===== config.mk =====
export PLATFORM = ihp-sg13g2
export DESIGN_NAME = opb_reg_master
export DESIGN_NICKNAME = d
export VERILOG_FILES = /design/src/rtl/opb_mst_pkg.sv /design/src/rtl/opb_req_fifo.sv /design/src/rtl/opb_reg_master.sv
export SDC_FILE = /design/constraint.sdc
export NUM_CORES = 1
export LEC_CHECK = 0
export BUFFER_PORTS_ARGS = -buffer_cell sg13g2_buf_1
export CORE_MARGIN = 20
export CORE_UTILIZATION = 35
export DETAILED_ROUTE_END_ITERATION = 10
export HOLD_SLACK_MARGIN = 0.15
export PLACE_DENSITY = 0.5
export SETUP_SLACK_MARGIN = 0.1
export SLEW_MARGIN = 20
export SYNTH_ARGS = -nofsm -noshare
export SYNTH_HDL_FRONTEND = slang
export SYNTH_HIERARCHICAL = 1
export SYNTH_SLANG_ARGS = --single-unit

===== constraint.sdc =====
create_clock -name OPB_CLK -period 2.75 [get_ports OPB_CLK]
set_input_delay 0.275 -clock OPB_CLK [delete_from_list [all_inputs] [get_ports OPB_CLK]]
set_output_delay 0.275 -clock OPB_CLK [all_outputs]
set_load 0.03 [all_outputs]

===== src/rtl/opb_mst_pkg.sv =====
// Shared types for the OPB register master: request record, FSM states, widths.
// Build option: OPB_MST_READBACK_EN adds the write-verify (VFY) state.
package opb_mst_pkg;

    localparam int OPB_AW = 32;
    localparam int OPB_DW = 32;
    localparam int CNT_W  = 4;

    typedef struct packed {
        logic              wr;
        logic [OPB_AW-1:0] addr;
        logic [OPB_DW-1:0] wdata;
    } opb_req_t;

    typedef enum logic [2:0] {
        S_IDLE = 3'd0,
        S_WR   = 3'd1,
        S_RD   = 3'd2,
`ifdef OPB_MST_READBACK_EN
        S_VFY  = 3'd5,
`endif
        S_RSP  = 3'd3,
        S_GAP  = 3'd4
    } opb_state_t;

endpackage


===== src/rtl/opb_req_fifo.sv =====
// Request FIFO for the OPB master; head is the incoming request when empty,
// so an idle master can issue a push in the same cycle it is accepted.
module opb_req_fifo
    import opb_mst_pkg::*;
#(
    parameter int FIFO_DEPTH = 4
) (
    input  logic     OPB_CLK,
    input  logic     OPB_RST,
    input  logic     push,
    input  opb_req_t din,
    input  logic     pop,
    output opb_req_t dout,
    output logic     full,
    output logic     empty
);

    localparam int PTR_W = $clog2(FIFO_DEPTH);
    localparam int CW    = PTR_W + 1;
    localparam logic [CW-1:0]    DEPTH_C = CW'(FIFO_DEPTH);
    localparam logic [CW-1:0]    CNT_ONE = CW'(1);
    localparam logic [PTR_W-1:0] PTR_ONE = PTR_W'(1);

    opb_req_t         mem [FIFO_DEPTH];
    logic [PTR_W-1:0] wr_ptr;
    logic [PTR_W-1:0] rd_ptr;
    logic [CW-1:0]    count;
    logic             do_wr;
    logic             do_rd;

    assign full  = (count == DEPTH_C);
    assign empty = (count == '0);
    assign dout  = empty ? din : mem[rd_ptr];
    assign do_rd = pop && !empty;
    assign do_wr = push && !full && !(pop && empty);

    // Pointer and occupancy bookkeeping; reset flushes the queue
    always_ff @(posedge OPB_CLK or posedge OPB_RST) begin
        if (OPB_RST) begin
            wr_ptr <= '0;
            rd_ptr <= '0;
            count  <= '0;
        end else begin
            if (do_wr) wr_ptr <= wr_ptr + PTR_ONE;
            if (do_rd) rd_ptr <= rd_ptr + PTR_ONE;
            if (do_wr && !do_rd)
                count <= count + CNT_ONE;
            else if (!do_wr && do_rd)
                count <= count - CNT_ONE;
        end
    end

    // Storage array, written only on accepted pushes
    always_ff @(posedge OPB_CLK) begin
        if (do_wr) mem[wr_ptr] <= din;
    end

endmodule


===== src/rtl/opb_reg_master.sv =====
// OPB initiator: queued register requests become single-beat RE/WE strobes.
// Build option: OPB_MST_READBACK_EN re-reads each write and flags mismatches.
module opb_reg_master
    import opb_mst_pkg::*;
#(
    parameter int          FIFO_DEPTH  = 4,
    parameter int          RD_LAT      = 1,
    parameter int          IDLE_GAP    = 1,
    parameter logic [31:0] VERIFY_MASK = 32'h0000FFFF
) (
    input  logic        OPB_CLK,
    input  logic        OPB_RST,
    input  logic        REQ_VALID,
    output logic        REQ_READY,
    input  logic        REQ_WR,
    input  logic [31:0] REQ_ADDR,
    input  logic [31:0] REQ_WDATA,
    output logic        RSP_VALID,
    output logic        RSP_WR,
    output logic [31:0] RSP_RDATA,
    output logic        RSP_ERR,
    output logic        BUSY,
    output logic [31:0] OPB_ADDR,
    output logic [31:0] OPB_WDATA,
    output logic        OPB_RE,
    output logic        OPB_WE,
    input  logic [31:0] OPB_RDATA
);

    localparam logic [CNT_W-1:0] LAT_M1  = CNT_W'(RD_LAT - 1);
    localparam logic [CNT_W-1:0] GAP_M1  = CNT_W'(IDLE_GAP - 1);
    localparam logic [CNT_W-1:0] CNT_ONE = CNT_W'(1);

    opb_state_t       state_q, state_d;
    logic [CNT_W-1:0] cnt_q, cnt_d;
    opb_req_t         req_in, head;
    logic             push, pop, full, empty, avail;
    logic             re_d, we_d, rsp_valid_d, rsp_wr_d;
    logic [31:0]      addr_d, wdata_d, rsp_rdata_d;
`ifdef OPB_MST_READBACK_EN
    logic [31:0]      wd_q, wd_d;
    logic             rsp_err_d;
`endif

    assign req_in    = '{wr: REQ_WR, addr: REQ_ADDR, wdata: REQ_WDATA};
    assign push      = REQ_VALID && !full;
    assign avail     = !empty || push;
    assign REQ_READY = !full;
    assign BUSY      = !empty || (state_q != S_IDLE);

    opb_req_fifo #(
        .FIFO_DEPTH(FIFO_DEPTH)
    ) u_fifo (
        .OPB_CLK(OPB_CLK),
        .OPB_RST(OPB_RST),
        .push   (push),
        .din    (req_in),
        .pop    (pop),
        .dout   (head),
        .full   (full),
        .empty  (empty)
    );

    // Next state, latency counter and next registered OPB/response values
    always_comb begin
        state_d     = state_q;
        cnt_d       = cnt_q;
        pop         = 1'b0;
        re_d        = 1'b0;
        we_d        = 1'b0;
        addr_d      = '0;
        wdata_d     = '0;
        rsp_valid_d = 1'b0;
        rsp_wr_d    = 1'b0;
        rsp_rdata_d = '0;
`ifdef OPB_MST_READBACK_EN
        wd_d        = wd_q;
        rsp_err_d   = 1'b0;
`endif
        unique case (state_q)
            S_IDLE: begin
                if (avail) begin
                    pop    = 1'b1;
                    addr_d = head.addr;
                    if (head.wr) begin
                        state_d = S_WR;
                        we_d    = 1'b1;
                        wdata_d = head.wdata;
`ifdef OPB_MST_READBACK_EN
                        wd_d    = head.wdata;
`endif
                    end else begin
                        state_d = S_RD;
                        re_d    = 1'b1;
                        cnt_d   = LAT_M1;
                    end
                end
            end
            S_WR: begin
`ifdef OPB_MST_READBACK_EN
                state_d = S_VFY;
                re_d    = 1'b1;
                addr_d  = OPB_ADDR;
                cnt_d   = LAT_M1;
`else
                state_d     = S_RSP;
                rsp_valid_d = 1'b1;
                rsp_wr_d    = 1'b1;
`endif
            end
            S_RD: begin
                if (cnt_q == '0) begin
                    state_d     = S_RSP;
                    rsp_valid_d = 1'b1;
                    rsp_rdata_d = OPB_RDATA;
                end else begin
                    cnt_d  = cnt_q - CNT_ONE;
                    re_d   = 1'b1;
                    addr_d = OPB_ADDR;
                end
            end
`ifdef OPB_MST_READBACK_EN
            S_VFY: begin
                if (cnt_q == '0) begin
                    state_d     = S_RSP;
                    rsp_valid_d = 1'b1;
                    rsp_wr_d    = 1'b1;
                    rsp_rdata_d = OPB_RDATA;
                    rsp_err_d   = |((OPB_RDATA ^ wd_q) & VERIFY_MASK);
                end else begin
                    cnt_d  = cnt_q - CNT_ONE;
                    re_d   = 1'b1;
                    addr_d = OPB_ADDR;
                end
            end
`endif
            S_RSP: begin
                if (IDLE_GAP == 0) begin
                    state_d = S_IDLE;
                end else begin
                    state_d = S_GAP;
                    cnt_d   = GAP_M1;
                end
            end
            S_GAP: begin
                if (cnt_q == '0) state_d = S_IDLE;
                else             cnt_d   = cnt_q - CNT_ONE;
            end
            default: state_d = S_IDLE;
        endcase
    end

    // FSM state and latency counter
    always_ff @(posedge OPB_CLK or posedge OPB_RST) begin
        if (OPB_RST) begin
            state_q <= S_IDLE;
            cnt_q   <= '0;
        end else begin
            state_q <= state_d;
            cnt_q   <= cnt_d;
        end
    end

    // Registered OPB strobes and response pulse
    always_ff @(posedge OPB_CLK or posedge OPB_RST) begin
        if (OPB_RST) begin
            OPB_RE    <= 1'b0;
            OPB_WE    <= 1'b0;
            OPB_ADDR  <= '0;
            OPB_WDATA <= '0;
            RSP_VALID <= 1'b0;
            RSP_WR    <= 1'b0;
            RSP_RDATA <= '0;
        end else begin
            OPB_RE    <= re_d;
            OPB_WE    <= we_d;
            OPB_ADDR  <= addr_d;
            OPB_WDATA <= wdata_d;
            RSP_VALID <= rsp_valid_d;
            RSP_WR    <= rsp_wr_d;
            RSP_RDATA <= rsp_rdata_d;
        end
    end

`ifdef OPB_MST_READBACK_EN
    // Write data kept for the readback compare, plus the error flag
    always_ff @(posedge OPB_CLK or posedge OPB_RST) begin
        if (OPB_RST) begin
            wd_q    <= '0;
            RSP_ERR <= 1'b0;
        end else begin
            wd_q    <= wd_d;
            RSP_ERR <= rsp_err_d;
        end
    end
`else
    assign RSP_ERR = 1'b0;
`endif

endmodule


==> results of run 1 <==
synthesized netlist by cell type (8+ instances only):
cell type  instances
a21o_1             8
a22oi_1           32
and2_1            65
buf_1             30
buf_16             8
buf_2             10
buf_8             20
dfrbpq_1         374
inv_1             41
mux2_1           320
mux4_1            65
o21ai_1            8
worst paths after layout:
kind | cells past startpoint | to
max | 9 | OPB_WDATA[6]
min | 2 | u_fifo/mem[0][1]
max reg2reg | 9 | OPB_WDATA[6]
min reg2reg | 2 | cnt_q[3]
max in group asynchronous | 5 | RSP_RDATA[24]
min in group asynchronous | 2 | u_fifo/count[2]
cells by family (layout without fill, tap and decap cells):
kind of cell | count (synthesis) | in the layout | synth area share
flip-flops | 374 | 374 | 0.613
XOR/XNOR | 5 | 5 | 0.00243
AO/OA/AOI/OAI | 57 | 57 | 0.0209
other | 2 | 261 | 0.000485
multiplexers | 390 | 390 | 0.280
AND/OR/NAND/NOR | 107 | 107 | 0.0340
buffers and inverters | 117 | 454 | 0.0491
routing by layer:
layer	up-vias	share of wire
Metal5	-	0
Metal4	0	0.0027
Metal3	26	0.50
Metal2	4291	0.50
Metal1	5105	-
cell type report:
class | instances | area [um^2] | area share
Clock inverter | 1 | 7.26 | 0.000201
Clock buffer | 57 | 2590 | 0.0718
Tie cell | 261 | 1890 | 0.0526
Sequential cell | 374 | 18300 | 0.508
Inverter | 43 | 238 | 0.00660
Timing Repair Buffer | 353 | 2890 | 0.0802
Multi-Input combinational cell | 559 | 10100 | 0.280
registers in the layout, indices dropped and copies added, names as in the netlist:
name           cells
RSP_WR             1
u_fifo/mem       260
RSP_VALID          1
u_fifo/rd_ptr      2
u_fifo/count       3
cnt_q              4
state_q            3
OPB_RE             1
OPB_WDATA         32
u_fifo/wr_ptr      2
OPB_WE             1
RSP_RDATA         32
OPB_ADDR          32
metrics by stage:
step | setup WS, ns | util
after floorplan | 0.429 | -
after global placement | 0.572 | 0.393
after detailed placement | 0.504 | 0.393
after CTS | 0.504 | 0.430
after global routing | 0.282 | 0.430
final | 0.540 | 0.430
power groups by stage:
stage	sequential, mW	combinational [mW]	clock [mW]
2_1_floorplan	11.5	4.96	0
3_3_place_gp	11.5	6.20	0
3_5_place_dp	11.5	6.21	0
4_1_cts	11.5	6.30	4.69
5_1_grt	11.6	6.76	4.90
6_report	11.4	6.16	4.61
layout by cell type, fill, tap and decap left out, types with 5 or more instances in the layout:
cell / count
buf_16: 57
nand2b_1: 6
and2_1: 65
nand3b_1: 5
mux4_1: 65
mux2_2: 5
inv_1: 41
nor3_1: 5
o21ai_1: 8
nor2_1: 7
a22oi_1: 32
mux2_1: 320
a21o_1: 8
dfrbpq_1: 374
xnor2_1: 5
a21oi_1: 5
buf_2: 7
buf_1: 312
dlygate4sd3_1: 32
tiehi: 260
==> flow_summary.toml, run 1 <==
[floorplan]
dieWidth_um = 332
rows = 76
core-area_mm2 = 0.0838
well_tap_count = 0
ios = 203
start_util = 0.357
die_y_um = 332
dieArea_mm2 = 0.110

[cts]
tritoncts = "built"
numCtsBuffers = 56
cts_hold_buf = 32
clock-root-buffer = "buf_16"
cts.repair.resized = 0
clk_pin_slew_worst_paths_ns = 0.02
h-tree-depth = 3
cts_setup_buffers = 0
cts_max_path_buffers = 3
numClockSinks = 374
insertion_delay_ns = 0.28

[timing]
worst_pin_slew_ns = 0.446
min_period_ns = 2.21
tns_ns = 0
setup_violations = 0
finalCritPeriodShare = 0.804
relSlewSlack = 0.822
rsz0062_at_grt = "no"
drv_fanout = 0
slew_viol_final = 0
fmax_mhz = 452
hold-worst-slack_ns = 0.245
finClkSkew_ns = 0.00725
hold_viol = 0

[global_routing]
grt_pass1_wl_mm = 83.5
top_usage_layer = "Metal2"
overflow = 0
grt_use_total = 0.0655
grt_use_metal2 = 0.147
grtUsagemetal4 = 0
grt_max_degree = 9
grtUsagemetal3 = 0.118
grt_pass1_vias = 10900
antenna_found_initial = 0

[pwr]
pwr-share-comb = 0.277
max-vdd-ir-drop_v = 0.00565
power_density_mw_per_mm2 = 617
power_mw = 22.2
leakagePower_nw = 3240
internal_power_mw = 17.3
switching_power_mw = 4.92
power.share.switching = 0.221
clkPwrFrac = 0.208
power.share.sequential = 0.515

[run]
cap_violations = 0

[worst_setup_path]
cp_common_cell = "buf_1"
crit_path_end_kind = "register"
crit_required_ns = 2.91
critPathMaxFanout = 8
rrSetupSlack_ns = 0.54
critPathKind = "reg2reg"
crit_arrival_ns = 2.37
crit_chain = "or2_1, nor2_1, buf_1, buf_1, buf_1, buf_1, buf_1, mux2_1, and2_1"
worst-path-buf-inv = 5
startpoint = "u_fifo/count[1]"
r2r_start = "u_fifo/count[1]"
cp_top_family = "buffers and inverters"
max_stage_delay_ns = 0.28
slowest_stage = "buf_1"
worst_setup_path_start_kind = "register"

[route]
firstDrtPassIters = 4
route.metal4.wl_um = 146
post_drt_wl_per_cell_um = 33.3
wl_mm = 54.9
ant_nets = 0
drc = 0
vias = 9422
wl_metal2_mm = 27.5
first_iter_violations = 243
vias_per_cell = 5.72
dr_wl_metal3_mm = 27.3

[yosys]
ys_types = 35
syn_avg_cell_area_um2 = 28.4
ys_seq_area_frac = 0.613
synthCells = 1052
ys_top_cells_by_area = "dfrbpq_1, mux2_1, mux4_1, and2_1, buf_8"
yosysTopAreaCell = "dfrbpq_1"
synth-seq-cells = 374
synth_top_area_frac = 0.613
ys_dominant_reg_cell = "dfrbpq_1"
synth_warnings = 4
syn_area_mm2 = 0.0299

[place]
routabilityCongestion = 0.585
dpl.cell_count = 1558
hpwl_mm = 40.4
portBuffers = 201
postPlaceCellArea_mm2 = 0.0329

[cells_and_area]
layout-drive-gt1-share = 0.0479
area_growth_pct = 20.5
fillers = 4764
n_antenna_cell = 0
final_area_mm2 = 0.0360
fin_nets = 1748
fin_cells = 1648

[hold_path]
min_from = "REQ_WDATA[1]"
min_path_type = "in2reg"

[status]
status = "finished clean"
No activity file was read; power rests on OpenSTA's default activity.
==> inputs of run 2 (changes only) <==
PLACE_DENSITY = 0.52   (was 0.5)
clock period = 1.87 ns   (was 2.75 ns; I/O delays follow)
==> flow_summary.toml, run 2 (same netlist as run 1, synthesis figures left out) <==
[status]
status = "finished clean"

[timing]
fmax_mhz = 605
relSlewSlack = 0.850
finalCritPeriodShare = 0.884
slew_viol_final = 0
rsz0062_at_grt = "yes"
finClkSkew_ns = 0.00879
tns_ns = 0
hold-worst-slack_ns = 0.198
fin_ws_ns = 0.216
min_period_ns = 1.65
worst_pin_slew_ns = 0.376
setup_violations = 0
drv_fanout = 0
hold_viol = 0

[route]
vias_per_cell = 5.57
post_drt_wl_per_cell_um = 32.4
wl_mm = 55.8
firstDrtPassIters = 4
first_iter_violations = 314
ant_nets = 0
drc = 0
vias = 9597

[floorplan]
well_tap_count = 0
dieWidth_um = 332
rows = 76
core-area_mm2 = 0.0838
start_util = 0.357
die_y_um = 332
dieArea_mm2 = 0.110
ios = 203

[place]
pre_cts_slack_ns = 0.0187
hpwl_mm = 40.4
routabilityCongestion = 0.585
portBuffers = 201
postPlaceCellArea_mm2 = 0.0331

[run]
cap_violations = 0

[cells_and_area]
n_antenna_cell = 0
ff_latch_area_mm2 = 0.0183
layout-drive-gt1-share = 0.0841
multi_input_area_mm2 = 0.0101
layout_commonest_cell = "dfrbpq_1"
fillers = 4635
layout_common_cells = "dfrbpq_1, mux2_1, buf_1, tiehi, dlygate4sd3_1"
area_growth_pct = 25.6
fin_nets = 1824
largest_register = "u_fifo/mem"
final_area_mm2 = 0.0375
largest_reg_flops = 260

[cts]
h-tree-depth = 3
numCtsBuffers = 56
numClockSinks = 374
cts_max_path_buffers = 3
clk_pin_slew_worst_paths_ns = 0.03
clock-root-buffer = "buf_16"
insertion_delay_ns = 0.28
tritoncts = "built"

[worst_setup_path]
critPathMaxFanout = 8
crit_path_end_kind = "register"
worst_setup_path_start_kind = "register"
crit_required_ns = 2.03
crit_arrival_ns = 1.81
critPathKind = "reg2reg"

[global_routing]
grt_pass1_wl_mm = 84.3
overflow = 0
grt_pass1_vias = 11100
grt_max_degree = 9
antenna_found_initial = 0
grt_use_total = 0.0659

[hold_path]
min_path_type = "in2reg"

[pwr]
max-vdd-ir-drop_v = 0.00848
leakagePower_nw = 3190
power_density_mw_per_mm2 = 881
==> run 2: worst paths after layout <==
kind,start,end,slack [ns],cells after the start
setup / recovery,u_fifo/count[1],u_fifo/mem[2][48],0.22,11
hold reg to reg,cnt_q[3],cnt_q[3],0.28,2
setup reg to reg,u_fifo/count[1],u_fifo/mem[2][48],0.22,11
hold / removal,REQ_WDATA[29],u_fifo/mem[0][29],0.20,2
min in group asynchronous,OPB_RST,OPB_WDATA[17],0.31,2
max in group asynchronous,OPB_RST,RSP_RDATA[12],1.01,5
==> run 2: repair_timing <==
| item | 4_1_cts | 5_1_grt |
|---|---|---|
| setup buffers | 3 | 5 |
| hold buffers | 94 | 0 |
| pin swaps | 1 | 2 |
| setup endpoints to repair | 206 | 267 |
| resized for setup | 4 | 43 |
| endpoints found under the hold margin | 271 | 0 |
==> run 2: stage by stage <==
stage / util / total power, mW / instances
final: 0.448 / 33.1 / 1724
after global routing: 0.448 / 34.6 / 1724
after CTS: 0.445 / 33.3 / 1719
after detailed placement: 0.395 / 26.2 / 1564
after global placement: 0.395 / 26.2 / 1564
after floorplan: - / 24.3 / 1311
==> run 2: worst max-delay path: stages, from the launching register on <==
cell and delay (ns):
dfrbpq_2 0.21, or2_1 0.15, nor2_1 0.09, nand2b_2 0.13
a21oi_2 0.07, nor2_2 0.06, o21ai_1 0.08, buf_8 0.10
nor3_2 0.10, buf_2 0.18, buf_2 0.18, mux2_1 0.19
==> run 2: area by class of cell <==
type / instances / area share
Sequential cell: 374 / 0.488
Inverter: 43 / 0.00638
Timing Repair Buffer: 429 / 0.117
Clock buffer: 57 / 0.0689
Clock inverter: 1 / 0.000193
Multi-Input combinational cell: 559 / 0.269
Tie cell: 261 / 0.0504
==> run 2: where the power goes <==
group | internal [mW] | switching (mW)
registers | 15.7 | 1.14
logic | 5.65 | 3.82
clock network | 4.43 | 2.34
==> run 2: per-layer routing <==
layer   vias to the layer above  wire (um)  global-route usage
Metal2                     4326      28600               0.148
Metal5                        -          0                   0
Metal1                     5251          -                   -
Metal4                        0         79                   0
Metal3                       20      27200               0.118
==> inputs of run 3 (changes only) <==
CORE_MARGIN = unset   (was 20)
CTS_CLUSTER_SIZE = 6   (was unset)
PLACE_DENSITY = 0.5   (was 0.52)
clock period = 2.04 ns   (was 1.87 ns; I/O delays follow)
==> flow_summary.toml, run 3 (same netlist as run 1, synthesis figures left out) <==
[worst_setup_path]
crit_required_ns = 2.23
critPathKind = "reg2reg"
worstSetupEndpoint = "u_fifo/mem[1][42]"
r2r_cells = 11
r2r_start = "u_fifo/count[1]"
worst_setup_path_start_kind = "register"
critPathMaxFanout = 8
max_stage_delay_ns = 0.23
startpoint = "u_fifo/count[1]"
crit_chain = "or2_1, nor2_1, nand2b_2, a21oi_2, nor2_1, o21ai_1, buf_2, nor3_2, buf_4, buf_1, mux2_1"
crit_path_end_kind = "register"
worst-path-buf-inv = 3
path_depth = 11
cp_common_cell = "nor2_1"
rrSetupSlack_ns = 0.25
crit_arrival_ns = 1.98
r2r_end = "u_fifo/mem[1][42]"
cp_top_family = "simple AND/OR/NAND/NOR gates"
slowest_stage = "dfrbpq_1"

[global_routing]
grt_pass1_wl_mm = 83.8
grt_use_total = 0.0680
grt_pass1_vias = 11100
grt_max_degree = 17
antenna_found_initial = 0
overflow = 0

[place]
routabilityCongestion = 0.491
hpwl_mm = 40.0
portBuffers = 201
postPlaceCellArea_mm2 = 0.0331

[cts]
cts_max_path_buffers = 3
h-tree-depth = 4
clock-root-buffer = "buf_16"
insertion_delay_ns = 0.32
numClockSinks = 374
tritoncts = "built"
clk_pin_slew_worst_paths_ns = 0.02
numCtsBuffers = 80

[route]
wl_mm = 55.4
drc = 0
post_drt_wl_per_cell_um = 31.7
vias_per_cell = 5.54
first_iter_violations = 256
vias = 9676
firstDrtPassIters = 4
ant_nets = 0

[timing]
relSlewSlack = 0.837
hold-worst-slack_ns = 0.275
slew_viol_final = 0
setup_violations = 0
tns_ns = 0
hold_viol = 0
worst_pin_slew_ns = 0.410
rsz0062_at_grt = "no"
finClkSkew_ns = 0.00920
fmax_mhz = 558
finalCritPeriodShare = 0.879
min_period_ns = 1.79
drv_fanout = 1

[cells_and_area]
fillers = 4612
layout-drive-gt1-share = 0.0865
layout_common_cells = "dfrbpq_1, mux2_1, buf_1, tiehi, dlygate4sd3_1"
n_antenna_cell = 0
final_area_mm2 = 0.0385
layout_commonest_cell = "dfrbpq_1"
multi_input_area_mm2 = 0.0101
largest_reg_flops = 260
largest_register = "u_fifo/mem"
ff_latch_area_mm2 = 0.0183
area_growth_pct = 28.6
fin_nets = 1846
utilization = 0.459

[pwr]
power.share.switching = 0.217
leakagePower_nw = 3150
max-vdd-ir-drop_v = 0.0137
internal_power_mw = 25.2
power_mw = 32.2
pwr-share-comb = 0.265
power.share.sequential = 0.479
clkPwrFrac = 0.256
power_density_mw_per_mm2 = 838
switching_power_mw = 7.00

[floorplan]
core-area_mm2 = 0.0838
die_y_um = 327
rows = 76
dieArea_mm2 = 0.107
ios = 203
start_util = 0.357
dieWidth_um = 327
well_tap_count = 0

[run]
cap_violations = 0

[status]
violations = "fanout limit"
status = "complete, but fails checks"

[hold_path]
min_path_type = "reg2reg"
==> run 3: cell types whose count changed in the layout (fill, tap and decap cells not counted), sizes merged <==
cell and change:
buf +19, dlygate4sd3 +3
==> run 3: layout make-up <==
| type | count | area share |
|---|---|---|
| sequential | 374 | 0.476 |
| tie | 261 | 0.0493 |
| timing repair buffer | 427 | 0.110 |
| clock buffer | 81 | 0.0955 |
| inverter | 43 | 0.00623 |
| clock inverter | 1 | 0.000283 |
| multi-input combinational | 559 | 0.263 |
==> run 3: layer usage <==
| metal | vias to the layer above | wire length, um | GRT usage |
|---|---|---|---|
| Metal5 | - | 0 | 0 |
| Metal4 | 0 | 131 | 0 |
| Metal3 | 39 | 27300 | 0.122 |
| Metal2 | 4335 | 28000 | 0.152 |
| Metal1 | 5302 | - | - |
==> run 3: worst reg2reg max path, delay by kind of cell, from the launching register on <==
family,cells,stage delay (ns)
AND/OR/NAND/NOR,5,0.57
multiplexers,1,0.20
AO/OA/AOI/OAI,2,0.19
buffers and inverters,3,0.49
flip-flops,1,0.23
==> run 3: how the worst min path moves through the flow <==
stage	from	to	slack [ns]	cells past startpoint
after floorplan	cnt_q[3]	cnt_q[3]	0.25	2
after global placement	cnt_q[3]	cnt_q[3]	0.26	2
after detailed placement	cnt_q[3]	cnt_q[3]	0.27	2
after CTS	cnt_q[3]	cnt_q[3]	0.27	2
after global routing	REQ_VALID	state_q[0]	0.28	4
final	cnt_q[3]	cnt_q[3]	0.27	2
==> run 3: power by group through the flow <==
stage	combinational (mW)	sequential, mW	clock [mW]
2_1_floorplan	6.69	15.6	0
3_3_place_gp	8.46	15.5	0
3_5_place_dp	8.45	15.5	0
4_1_cts	8.66	15.5	8.37
5_1_grt	9.33	15.7	8.66
6_report	8.54	15.4	8.25
==> run 3: metrics by stage <==
stage	worst slack [ns]	cells
floorplan	0.105	1311
global placement	0.0978	1564
CTS	0.117	1746
finish	0.247	1746
global route	0.113	1746
detailed placement	0.0861	1564
==> run 3: repair_timing <==
| action | 4_1_cts | 5_1_grt |
|---|---|---|
| gates resized for setup | 0 | 28 |
| setup buffers | 3 | 0 |
| endpoints found under the setup margin | 24 | 186 |
| hold endpoints to repair | 287 | 0 |
| pin swaps | 1 | 0 |
| hold buffers | 97 | 0 |
